===== config.mk =====
export PLATFORM = ihp-sg13g2
export DESIGN_NAME = arb_muxn
export DESIGN_NICKNAME = d
export VERILOG_FILES = /design/src/rtl/arb_muxn_pkg.sv /design/src/rtl/arb_muxn_rr_arbiter.sv /design/src/rtl/arb_muxn.sv
export SDC_FILE = /design/constraint.sdc
export NUM_CORES = 1
export LEC_CHECK = 0
export BUFFER_PORTS_ARGS = -buffer_cell sg13g2_buf_2
export CAP_MARGIN = 15
export CORE_UTILIZATION = 40
export DETAILED_ROUTE_END_ITERATION = 16
export GPL_ROUTABILITY_DRIVEN = 1
export HOLD_SLACK_MARGIN = 0.12
export PLACE_DENSITY = 0.7
export SETUP_SLACK_MARGIN = 0.5
export SLEW_MARGIN = 0
export SYNTH_ARGS = -nofsm -noshare
export SYNTH_HDL_FRONTEND = slang
export SYNTH_SLANG_ARGS = --single-unit

===== constraint.sdc =====
create_clock -name clk -period 2.08 [get_ports clk]
set_input_delay 0.416 -clock clk [delete_from_list [all_inputs] [get_ports clk]]
set_output_delay 0.416 -clock clk [all_outputs]
set_load 0.05 [all_outputs]

===== src/rtl/arb_muxn_pkg.sv =====
// Shared definitions for the arb_muxn arbitrated multiplexer.
// Holds the arbitration mode codes, the FSM encoding and the round-robin wrap helper.
package arb_muxn_pkg;

  localparam int MODE_FIXED = 0;
  localparam int MODE_RR    = 1;

  typedef enum logic {
    ST_IDLE   = 1'b0,
    ST_LOCKED = 1'b1
  } state_t;

  // Modulo-n step for a pointer already below n; k never exceeds n, so one subtraction suffices.
  function automatic int wrap_next(input int p, input int k, input int n);
    int c;
    c = p + k;
    if (c >= n) c = c - n;
    return c;
  endfunction

endpackage


===== src/rtl/arb_muxn_rr_arbiter.sv =====
// Combinational request arbiter: fixed priority (lowest index) or round-robin after rr_ptr.
// Produces a one-hot grant, its index, and a flag that some request is present.
module rr_arbiter
  import arb_muxn_pkg::*;
#(
  parameter int CHANNELS = 4,
  parameter int SEL_W    = 2,
  parameter int MODE     = 1
) (
  input  logic [CHANNELS-1:0] req,
  input  logic [SEL_W-1:0]    rr_ptr,
  output logic [CHANNELS-1:0] grant,
  output logic [SEL_W-1:0]    grant_idx,
  output logic                any_grant
);

  always_comb begin
    grant     = '0;
    grant_idx = '0;
    any_grant = |req;
    // Scan from lowest to highest priority so the last hit is the winner.
    if (MODE == MODE_FIXED) begin
      for (int i = CHANNELS - 1; i >= 0; i--) begin
        if (req[i]) grant_idx = SEL_W'(i);
      end
    end else begin
      for (int k = CHANNELS; k >= 1; k--) begin
        if (req[wrap_next(int'(rr_ptr), k, CHANNELS)])
          grant_idx = SEL_W'(wrap_next(int'(rr_ptr), k, CHANNELS));
      end
    end
    for (int i = 0; i < CHANNELS; i++) begin
      grant[i] = any_grant && (grant_idx == SEL_W'(i));
    end
  end

endmodule


===== src/rtl/arb_muxn.sv =====
// N-channel arbitrated mux with a single registered output stage and packet lock.
// One-cycle latency; when the held beat is not taken, every in_ready stays low.
module arb_muxn
  import arb_muxn_pkg::*;
#(
  parameter int WIDTH    = 32,
  parameter int CHANNELS = 4,
  parameter int SEL_W    = 2,
  parameter int MODE     = 1
) (
  input  logic                      clk,
  input  logic                      rst_n,
  input  logic [CHANNELS*WIDTH-1:0] in_data,
  input  logic [CHANNELS-1:0]       in_valid,
  input  logic [CHANNELS-1:0]       in_last,
  output logic [CHANNELS-1:0]       in_ready,
  output logic [WIDTH-1:0]          out_data,
  output logic                      out_valid,
  output logic                      out_last,
  output logic [SEL_W-1:0]          out_sel,
  input  logic                      out_ready
);

  state_t               state, state_nxt;
  logic [SEL_W-1:0]     rr_ptr, lock_ch, arb_idx, win_idx;
  logic [CHANNELS-1:0]  arb_grant, grant;
  logic                 arb_any, load, xfer, win_last, win_valid;
  logic [WIDTH-1:0]     win_data;

  rr_arbiter #(
    .CHANNELS (CHANNELS),
    .SEL_W    (SEL_W),
    .MODE     (MODE)
  ) u_arb (
    .req       (in_valid),
    .rr_ptr    (rr_ptr),
    .grant     (arb_grant),
    .grant_idx (arb_idx),
    .any_grant (arb_any)
  );

  assign load = ~out_valid | out_ready;

  always_ff @(posedge clk or negedge rst_n) begin
    if (!rst_n) state <= ST_IDLE;
    else        state <= state_nxt;
  end

  always_comb begin
    state_nxt = state;
    case (state)
      ST_IDLE:   if (xfer && !win_last) state_nxt = ST_LOCKED;
      ST_LOCKED: if (xfer && win_last)  state_nxt = ST_IDLE;
      default:   state_nxt = ST_IDLE;
    endcase
  end

  // While locked the grant is pinned to lock_ch even if that channel is not valid.
  always_comb begin
    grant   = arb_grant;
    win_idx = arb_idx;
    if (state == ST_LOCKED) begin
      win_idx = lock_ch;
      for (int i = 0; i < CHANNELS; i++) grant[i] = (lock_ch == SEL_W'(i));
    end
  end

  always_comb begin
    win_data  = '0;
    win_last  = 1'b0;
    win_valid = 1'b0;
    for (int i = 0; i < CHANNELS; i++) begin
      if (win_idx == SEL_W'(i)) begin
        win_data  = in_data[i*WIDTH +: WIDTH];
        win_last  = in_last[i];
        win_valid = in_valid[i];
      end
    end
  end

  assign xfer = load & ((state == ST_LOCKED) ? win_valid : arb_any);
  // Gated by rst_n so nothing is offered upstream while the block is held in reset.
  assign in_ready = (load & rst_n) ? grant : '0;

  always_ff @(posedge clk or negedge rst_n) begin
    if (!rst_n) begin
      out_valid <= 1'b0;
      out_data  <= '0;
      out_last  <= 1'b0;
      out_sel   <= '0;
      rr_ptr    <= SEL_W'(CHANNELS - 1);
      lock_ch   <= '0;
    end else begin
      if (load) out_valid <= xfer;
      if (xfer) begin
        out_data <= win_data;
        out_last <= win_last;
        out_sel  <= win_idx;
        if (state == ST_IDLE && !win_last) lock_ch <= win_idx;
        if (MODE == MODE_RR && win_last)   rr_ptr  <= win_idx;
      end
    end
  end

endmodule


==> results of run 1 <==
what timing repair did:
action,CTS,global route
setup buffers,31,11
hold buffers,0,0
cloned,0,0
endpoints found under the setup margin,40,44
gates resized for setup,50,22
pin swaps,17,16
power by group through the flow:
stage / clock network (mW) / registers (mW) / logic [mW]
2_1_floorplan: 0 / 2.34 / 2.28
3_3_place_gp: 0 / 1.80 / 3.24
3_5_place_dp: 0 / 1.81 / 3.29
4_1_cts: 0.353 / 1.80 / 3.72
5_1_grt: 0.392 / 1.83 / 4.33
6_report: 0.346 / 1.80 / 4.12
stage by stage:
stage | area, um2 | utilization [%]
after floorplan | 5250 | -
after global placement | 6690 | 54.6
after detailed placement | 6690 | 54.6
after CTS | 7420 | 60.6
after global routing | 7790 | 63.6
final | 7790 | 63.6
final timing paths:
| kind | cells after the start | startpoint | to | slack [ns] |
|---|---|---|---|---|
| worst min-delay path | 2 | out_last | out_last | 0.31 |
| worst max-delay path | 12 | in_valid[3] | in_ready[0] | 0.36 |
| worst min register to register | 2 | out_last | out_last | 0.31 |
| max in group asynchronous | 4 | rst_n | out_data[0] | 0.99 |
| min in group asynchronous | 1 | rst_n | out_data[31] | 0.38 |
| worst max register to register | 10 | rr_ptr[1] | out_data[5] | 0.41 |
kinds of logic (layout without fill, tap and decap cells):
| kind of cell | count (synthesis) | in the layout | synth area share, % |
|---|---|---|---|
| multiplexers | 71 | 71 | 38.1 |
| AND/OR/NAND/NOR | 45 | 45 | 8.26 |
| flip-flops | 41 | 41 | 39.8 |
| AO/OA/AOI/OAI | 31 | 31 | 7.25 |
| buffers and inverters | 23 | 275 | 6.57 |
per-layer routing:
layer	vias to the layer above	part of all wire [%]
Metal1	1399	-
Metal2	1237	51
Metal3	86	45
Metal4	2	3.2
Metal5	-	0.40
layout make-up:
cell class                      count  area [um2]  share of cell area [%]
Timing Repair Buffer              252        2810                    36.0
Multi-Input combinational cell    147        2760                    35.5
Sequential cell                    41        2010                    25.8
Clock buffer                        9         131                    1.68
Inverter                            7        41.7                   0.535
Clock inverter                      7        38.1                   0.489
state kept, by name, indices dropped and copies added (netlist names):
name,cells
out_data,32
out_sel,2
state,1
rr_ptr,2
lock_ch,2
out_last,1
out_valid,1
cells in the final DEF (no fill, tap or decap), drive strengths merged, types with 2 or more instances in the layout:
| master | synthesis | layout |
|---|---|---|
| a21o | 5 | 5 |
| a21oi | 6 | 6 |
| a221oi | 10 | 10 |
| a22oi | 6 | 6 |
| and2 | 5 | 5 |
| buf | 16 | 261 |
| dfrbpq | 41 | 41 |
| inv | 7 | 14 |
| mux2 | 39 | 39 |
| mux4 | 32 | 32 |
| nand2 | 8 | 8 |
| nand2b | 5 | 5 |
| nor2 | 10 | 10 |
| nor2b | 3 | 3 |
| nor3 | 6 | 6 |
| nor4 | 2 | 2 |
| o21ai | 4 | 4 |
| or2 | 2 | 2 |
worst reg2reg max path, delay by kind of cell (launching register included):
family          cells  stage delay, ns
flops               1            0.23
simple gates        1            0.06
buf+inv             4            0.45
mux                 2            0.33
compound gates      3            0.48
==> run_summary.xml, run 1 <==
<?xml version="1.0" encoding="UTF-8"?>
<metrics>
  <group name="clocking">
    <metric name="clock_latency_on_the_worst_skew_pair" unit="ns">0.22</metric>
    <metric name="clock_path_buffers" unit="">2</metric>
    <metric name="clockRootBuffer" unit="">sg13g2_buf_4</metric>
    <metric name="tritoncts_clock_tree" unit="">done</metric>
    <metric name="h_tree_levels" unit="">3</metric>
    <metric name="clkSlewWorstSetupHoldPaths" unit="ns">0.04</metric>
    <metric name="clock_sink_count" unit="">41</metric>
    <metric name="cts_made_buffers" unit="">9</metric>
  </group>
  <group name="logic_synthesis">
    <metric name="synth_cells" unit="">211</metric>
    <metric name="yosysWarningCount" unit="">1</metric>
    <metric name="netlist-cell-type-count" unit="">31</metric>
    <metric name="mappedNetlistArea" unit="um2">5050</metric>
    <metric name="netlist_top_cells_area" unit="">sg13g2_dfrbpq_1 40%, sg13g2_mux4_1 24%, sg13g2_mux2_1 14%</metric>
    <metric name="postSynthAreaPerCell" unit="um2">23.9</metric>
    <metric name="cell_with_the_most_instances_after_synthesis" unit="">sg13g2_dfrbpq_1</metric>
    <metric name="yosys.area.top_type_share" unit="%">39.8</metric>
    <metric name="number_of_nets_in_the_synthesized_netlist" unit="">350</metric>
    <metric name="most_used_flip_flop_cell_after_synthesis" unit="">sg13g2_dfrbpq_1</metric>
    <metric name="part_of_the_yosys_area_used_for_sequential_elements" unit="%">39.8</metric>
    <metric name="synth_common_cells" unit="">41 x sg13g2_dfrbpq_1, 39 x sg13g2_mux2_1, 32 x sg13g2_mux4_1, 10 x sg13g2_a221oi_1, 10 x sg13g2_nor2_1</metric>
    <metric name="yosys_register_bits" unit="">41</metric>
    <metric name="synth_area_leader_cell" unit="">sg13g2_dfrbpq_1</metric>
  </group>
  <group name="floorplanning">
    <metric name="floorplan.io_pins" unit="">179</metric>
    <metric name="die_area" unit="um2">21700</metric>
    <metric name="well_tap_count" unit="">0</metric>
    <metric name="initial_utilization" unit="%">41.2</metric>
    <metric name="die_x" unit="um">147</metric>
    <metric name="chipHeight" unit="um">147</metric>
    <metric name="core" unit="um2">12300</metric>
    <metric name="core_rows" unit="">29</metric>
  </group>
  <group name="worst_setup_path">
    <metric name="crit_path_end_kind" unit="">output port</metric>
    <metric name="setup.worst_path.start_class" unit="">input pin</metric>
    <metric name="cp_data_arrival_time" unit="ns">1.30</metric>
    <metric name="worst-path-max-fanout" unit="">7</metric>
    <metric name="timing.setup.critical_path_class" unit="">input pin to output port</metric>
    <metric name="critical-path-top-delay-family" unit="">buffers and inverters</metric>
    <metric name="critPathSlowestCell" unit="">sg13g2_a22oi_1</metric>
    <metric name="cell_type_with_the_highest_occurrence_count_on_the_critical_path" unit="">sg13g2_buf_1</metric>
    <metric name="cp.required" unit="ns">1.66</metric>
    <metric name="crit_chain" unit="">buf_16 &gt; buf_8 &gt; nor2_2 &gt; buf_1 &gt; buf_1 &gt; buf_1 &gt; buf_1 &gt; buf_2 &gt; a22oi_1 &gt; a22oi_1 &gt; nor2_2 &gt; buf_8</metric>
    <metric name="critPathBufInv" unit="">8</metric>
    <metric name="max_stage_delay" unit="ns">0.12</metric>
  </group>
  <group name="final_layout">
    <metric name="post_layout_nonfiller_instances" unit="">463</metric>
    <metric name="num-fill-cells" unit="">604</metric>
    <metric name="fin_nets" unit="">597</metric>
    <metric name="area_overhead_of_the_layout_relative_to_synthesis" unit="%">54.3</metric>
    <metric name="antennaDiodeCount" unit="">0</metric>
    <metric name="drive_above_1_share" unit="%">51.6</metric>
  </group>
  <group name="detailed_routing">
    <metric name="detail_route.vias_per_cell" unit="">5.88</metric>
    <metric name="post_route_wl" unit="mm">14.6</metric>
    <metric name="metal3_wirelength" unit="mm">6.63</metric>
    <metric name="wire_length_the_detailed_router_placed_on_metal2" unit="mm">7.42</metric>
    <metric name="ant_nets" unit="">0</metric>
    <metric name="wl_per_cell" unit="um">31.5</metric>
    <metric name="drt_first_pass_iters" unit="">4</metric>
    <metric name="vias" unit="">2724</metric>
    <metric name="remaining_drc_errors" unit="">0</metric>
    <metric name="routed_metal4_length" unit="um">473</metric>
    <metric name="drtIter0Drc" unit="">215</metric>
  </group>
  <group name="sta">
    <metric name="min_period_over_period" unit="%">82.5</metric>
    <metric name="finalSetupViolations" unit="">0</metric>
    <metric name="finalCriticalPeriod" unit="ns">1.72</metric>
    <metric name="timing.final.max_slew_violations" unit="">0</metric>
    <metric name="final.hold.worst_slack" unit="ns">0.308</metric>
    <metric name="final_hold_viol_count" unit="">0</metric>
    <metric name="max-slew-margin-rel" unit="%">87.8</metric>
    <metric name="achievable-frequency" unit="GHz">0.583</metric>
    <metric name="setup_ws" unit="ns">0.364</metric>
    <metric name="tightestPinTransition" unit="ns">0.306</metric>
    <metric name="setup_total_negative_slack" unit="ns">0</metric>
    <metric name="rsz0062_at_grt" unit="">true</metric>
    <metric name="number_of_max_fanout_violations_in_the_final_report" unit="">0</metric>
    <metric name="finClkSkew" unit="ns">0.00312</metric>
  </group>
  <group name="run">
    <metric name="cap_viol_max_count" unit="">0</metric>
  </group>
  <group name="power_and_ir_drop">
    <metric name="p_per_area" unit="nW/um2">803</metric>
    <metric name="cellLeakagePower" unit="nW">352</metric>
    <metric name="swShare" unit="%">33.5</metric>
    <metric name="clock_power_share" unit="%">5.5</metric>
    <metric name="internal_power" unit="mW">4.16</metric>
    <metric name="p_seq_share" unit="%">28.7</metric>
    <metric name="ir_drop" unit="uV">10100</metric>
    <metric name="post-layout-total-power" unit="mW">6.26</metric>
    <metric name="pwr-share-comb" unit="%">65.8</metric>
    <metric name="power.net_switching" unit="mW">2.10</metric>
  </group>
  <group name="global_routing">
    <metric name="global_route.peak_usage_layer" unit="">Metal2</metric>
    <metric name="use_metal3" unit="%">14.3</metric>
    <metric name="grt_overflow" unit="">0</metric>
    <metric name="initial_antenna_violation_count" unit="">0</metric>
    <metric name="number_of_global_route_vias_before_repair" unit="">2827</metric>
    <metric name="grt_use_metal4" unit="%">0</metric>
    <metric name="gr-usage-all-layers" unit="%">8.75</metric>
    <metric name="grt_pass1_wl" unit="mm">21.1</metric>
    <metric name="grt_use_metal2" unit="%">21.6</metric>
    <metric name="largest_net_degree_at_the_start_of_global_routing" unit="">9</metric>
  </group>
  <group name="placement">
    <metric name="dp_cells" unit="">405</metric>
    <metric name="io_buffers" unit="">178</metric>
    <metric name="globalplace.congestion" unit="">0.527</metric>
    <metric name="hpwlAfterDp" unit="mm">11.6</metric>
    <metric name="worst_slack_at_placement" unit="ns">0.0474</metric>
  </group>
  <group name="outcome">
    <metric name="run_status" unit="">complete, no violations</metric>
  </group>
  <group name="min_path">
    <metric name="min-delay-path-class" unit="">flip-flop to flip-flop</metric>
  </group>
</metrics>
(Power assumes the default switching activity.)
==> run 2, diff against run 1 <==
clock period = 1.7 ns   (was 2.08 ns; I/O delays follow)
==> run_summary.xml, run 2 (same netlist as run 1, synthesis figures left out) <==
<?xml version="1.0" encoding="UTF-8"?>
<metrics>
  <group name="detailed_routing">
    <metric name="metal3_wirelength" unit="mm">6.63</metric>
    <metric name="remaining_drc_errors" unit="">0</metric>
    <metric name="vias" unit="">2726</metric>
    <metric name="wl_per_cell" unit="um">32.0</metric>
    <metric name="post_route_wl" unit="mm">15.0</metric>
    <metric name="routed_metal4_length" unit="um">554</metric>
    <metric name="wire_length_the_detailed_router_placed_on_metal2" unit="mm">7.77</metric>
    <metric name="drt_first_pass_iters" unit="">4</metric>
    <metric name="drtIter0Drc" unit="">169</metric>
    <metric name="detail_route.vias_per_cell" unit="">5.82</metric>
    <metric name="ant_nets" unit="">0</metric>
  </group>
  <group name="power_and_ir_drop">
    <metric name="power.net_switching" unit="mW">2.59</metric>
    <metric name="ir_drop" unit="uV">9580</metric>
    <metric name="p_per_area" unit="nW/um2">987</metric>
    <metric name="cellLeakagePower" unit="nW">349</metric>
    <metric name="p_seq_share" unit="%">28.8</metric>
    <metric name="clock_power_share" unit="%">5.7</metric>
    <metric name="pwr-share-comb" unit="%">65.5</metric>
    <metric name="swShare" unit="%">33.8</metric>
    <metric name="internal_power" unit="mW">5.07</metric>
  </group>
  <group name="global_routing">
    <metric name="largest_net_degree_at_the_start_of_global_routing" unit="">9</metric>
    <metric name="initial_antenna_violation_count" unit="">0</metric>
    <metric name="gr-usage-all-layers" unit="%">8.92</metric>
    <metric name="grt_pass1_wl" unit="mm">21.5</metric>
    <metric name="number_of_global_route_vias_before_repair" unit="">2839</metric>
    <metric name="grt_overflow" unit="">0</metric>
  </group>
  <group name="placement">
    <metric name="globalplace.congestion" unit="">0.527</metric>
    <metric name="io_buffers" unit="">178</metric>
    <metric name="hpwlAfterDp" unit="mm">11.9</metric>
  </group>
  <group name="final_layout">
    <metric name="antennaDiodeCount" unit="">0</metric>
    <metric name="layout.core_utilization" unit="%">63.3</metric>
    <metric name="area_overhead_of_the_layout_relative_to_synthesis" unit="%">53.6</metric>
    <metric name="fin_nets" unit="">602</metric>
    <metric name="mostFrequentLayoutCell" unit="">sg13g2_buf_2</metric>
    <metric name="max_flop_register" unit="">out_data</metric>
    <metric name="drive_above_1_share" unit="%">52.1</metric>
    <metric name="largest_reg_flops" unit="">32</metric>
    <metric name="layout_common_cells" unit="">186 x sg13g2_buf_2, 42 x sg13g2_buf_1, 39 x sg13g2_mux2_1, 39 x sg13g2_dfrbpq_1, 32 x sg13g2_mux4_1</metric>
    <metric name="num-fill-cells" unit="">626</metric>
  </group>
  <group name="run">
    <metric name="cap_viol_max_count" unit="">0</metric>
  </group>
  <group name="floorplanning">
    <metric name="die_x" unit="um">147</metric>
    <metric name="chipHeight" unit="um">147</metric>
    <metric name="initial_utilization" unit="%">41.2</metric>
    <metric name="floorplan.io_pins" unit="">179</metric>
    <metric name="die_area" unit="um2">21700</metric>
    <metric name="core_rows" unit="">29</metric>
    <metric name="core" unit="um2">12300</metric>
    <metric name="well_tap_count" unit="">0</metric>
  </group>
  <group name="sta">
    <metric name="max-slew-margin-rel" unit="%">86.2</metric>
    <metric name="timing.final.max_slew_violations" unit="">0</metric>
    <metric name="rsz0062_at_grt" unit="">true</metric>
    <metric name="number_of_max_fanout_violations_in_the_final_report" unit="">0</metric>
    <metric name="achievable-frequency" unit="GHz">0.608</metric>
    <metric name="finalSetupViolations" unit="">0</metric>
    <metric name="finalCriticalPeriod" unit="ns">1.64</metric>
    <metric name="final_hold_viol_count" unit="">0</metric>
    <metric name="finClkSkew" unit="ns">0.00446</metric>
    <metric name="setup_total_negative_slack" unit="ns">0</metric>
    <metric name="min_period_over_period" unit="%">96.7</metric>
    <metric name="tightestPinTransition" unit="ns">0.346</metric>
  </group>
  <group name="clocking">
    <metric name="h_tree_levels" unit="">3</metric>
    <metric name="clkSlewWorstSetupHoldPaths" unit="ns">0.05</metric>
    <metric name="clock_sink_count" unit="">41</metric>
    <metric name="tritoncts_clock_tree" unit="">done</metric>
    <metric name="cts_made_buffers" unit="">9</metric>
    <metric name="hold_buffers" unit="">0</metric>
    <metric name="clockRootBuffer" unit="">sg13g2_buf_4</metric>
    <metric name="clock_latency_on_the_worst_skew_pair" unit="ns">0.22</metric>
    <metric name="clock_path_buffers" unit="">2</metric>
  </group>
  <group name="worst_setup_path">
    <metric name="timing.setup.critical_path_class" unit="">flip-flop to output port</metric>
    <metric name="worst-path-max-fanout" unit="">7</metric>
    <metric name="cp.required" unit="ns">1.36</metric>
    <metric name="crit_path_end_kind" unit="">output port</metric>
    <metric name="setup.worst_path.start_class" unit="">flip-flop</metric>
    <metric name="cp_data_arrival_time" unit="ns">1.30</metric>
    <metric name="ff2ff_setup_slack" unit="ns">0.08</metric>
  </group>
  <group name="outcome">
    <metric name="run_status" unit="">complete, no violations</metric>
  </group>
  <group name="min_path">
    <metric name="min-delay-path-class" unit="">flip-flop to flip-flop</metric>
  </group>
</metrics>
run 2: cell types whose count changed in the layout (fill, tap and decap cells not counted), moves of 2 or more:
cell            change
sg13g2_a21oi_1      -2
sg13g2_a21oi_2      +2
sg13g2_buf_16       -4
sg13g2_buf_2        +4
sg13g2_buf_8        +4
sg13g2_buf_1        +2
run 2: path summary, 6_finish.rpt:
| path | start | to | depth (start not counted) |
|---|---|---|---|
| min in group asynchronous | rst_n | out_data[11] | 1 |
| worst min register to register | out_last | out_last | 2 |
| worst min-delay path | out_last | out_last | 2 |
| worst max-delay path | rr_ptr[1] | in_ready[0] | 7 |
| max in group asynchronous | rst_n | out_data[13] | 4 |
| worst max register to register | rr_ptr[1] | out_data[15] | 9 |
run 2: final cells by class:
type	count	area, um2	area share, %
clock buffers	9	131	1.68
clock inverters	7	38.1	0.491
inverters	7	39.9	0.514
multi-input cells	147	2780	35.8
flip-flops and latches	41	2010	25.9
repair buffers	257	2760	35.5
run 2: routing by layer:
metal | vias up | share of wire [%] | GRT usage [%]
Metal1 | 1411 | - | -
Metal2 | 1233 | 52 | 22.5
Metal3 | 80 | 44 | 14.1
Metal4 | 2 | 3.7 | 0
Metal5 | - | 0.013 | 0
run 2: critical path, cell delays in order (launching register included):
cell and delay, ns:
sg13g2_dfrbpq_2 0.24, sg13g2_mux2_1 0.19, sg13g2_a221oi_1 0.17, sg13g2_buf_2 0.14, sg13g2_buf_8 0.08, sg13g2_a22oi_1 0.06, sg13g2_nor2_2 0.09, sg13g2_buf_8 0.11
run 2: what timing repair did:
item	in CTS	in global routing
cloned	0	0
endpoints found under the setup margin	45	45
resized for setup	41	5
setup buffers	28	4
pin swaps	17	8
run 2: power by group through the flow:
stage	sequential, mW	clock (mW)	combinational, mW
3_5_place_dp	2.21	0	4.30
3_3_place_gp	2.21	0	4.27
4_1_cts	2.20	0.451	4.92
2_1_floorplan	2.86	0	2.79
6_report	2.21	0.438	5.01
5_1_grt	2.25	0.491	5.26
run 2: per-stage QoR:
step	std cells	setup slack (ns)	hold slack [ns]	power (mW)	area [um2]
floorplan	211	-0.0141	0.314	5.66	5250
global placement	420	-0.0189	0.295	6.48	6970
detailed placement	420	-0.0881	0.293	6.51	6970
CTS	464	0.0874	0.305	7.57	7690
global route	468	-0.0419	0.298	8.00	7760
finish	468	0.0557	0.300	7.66	7760
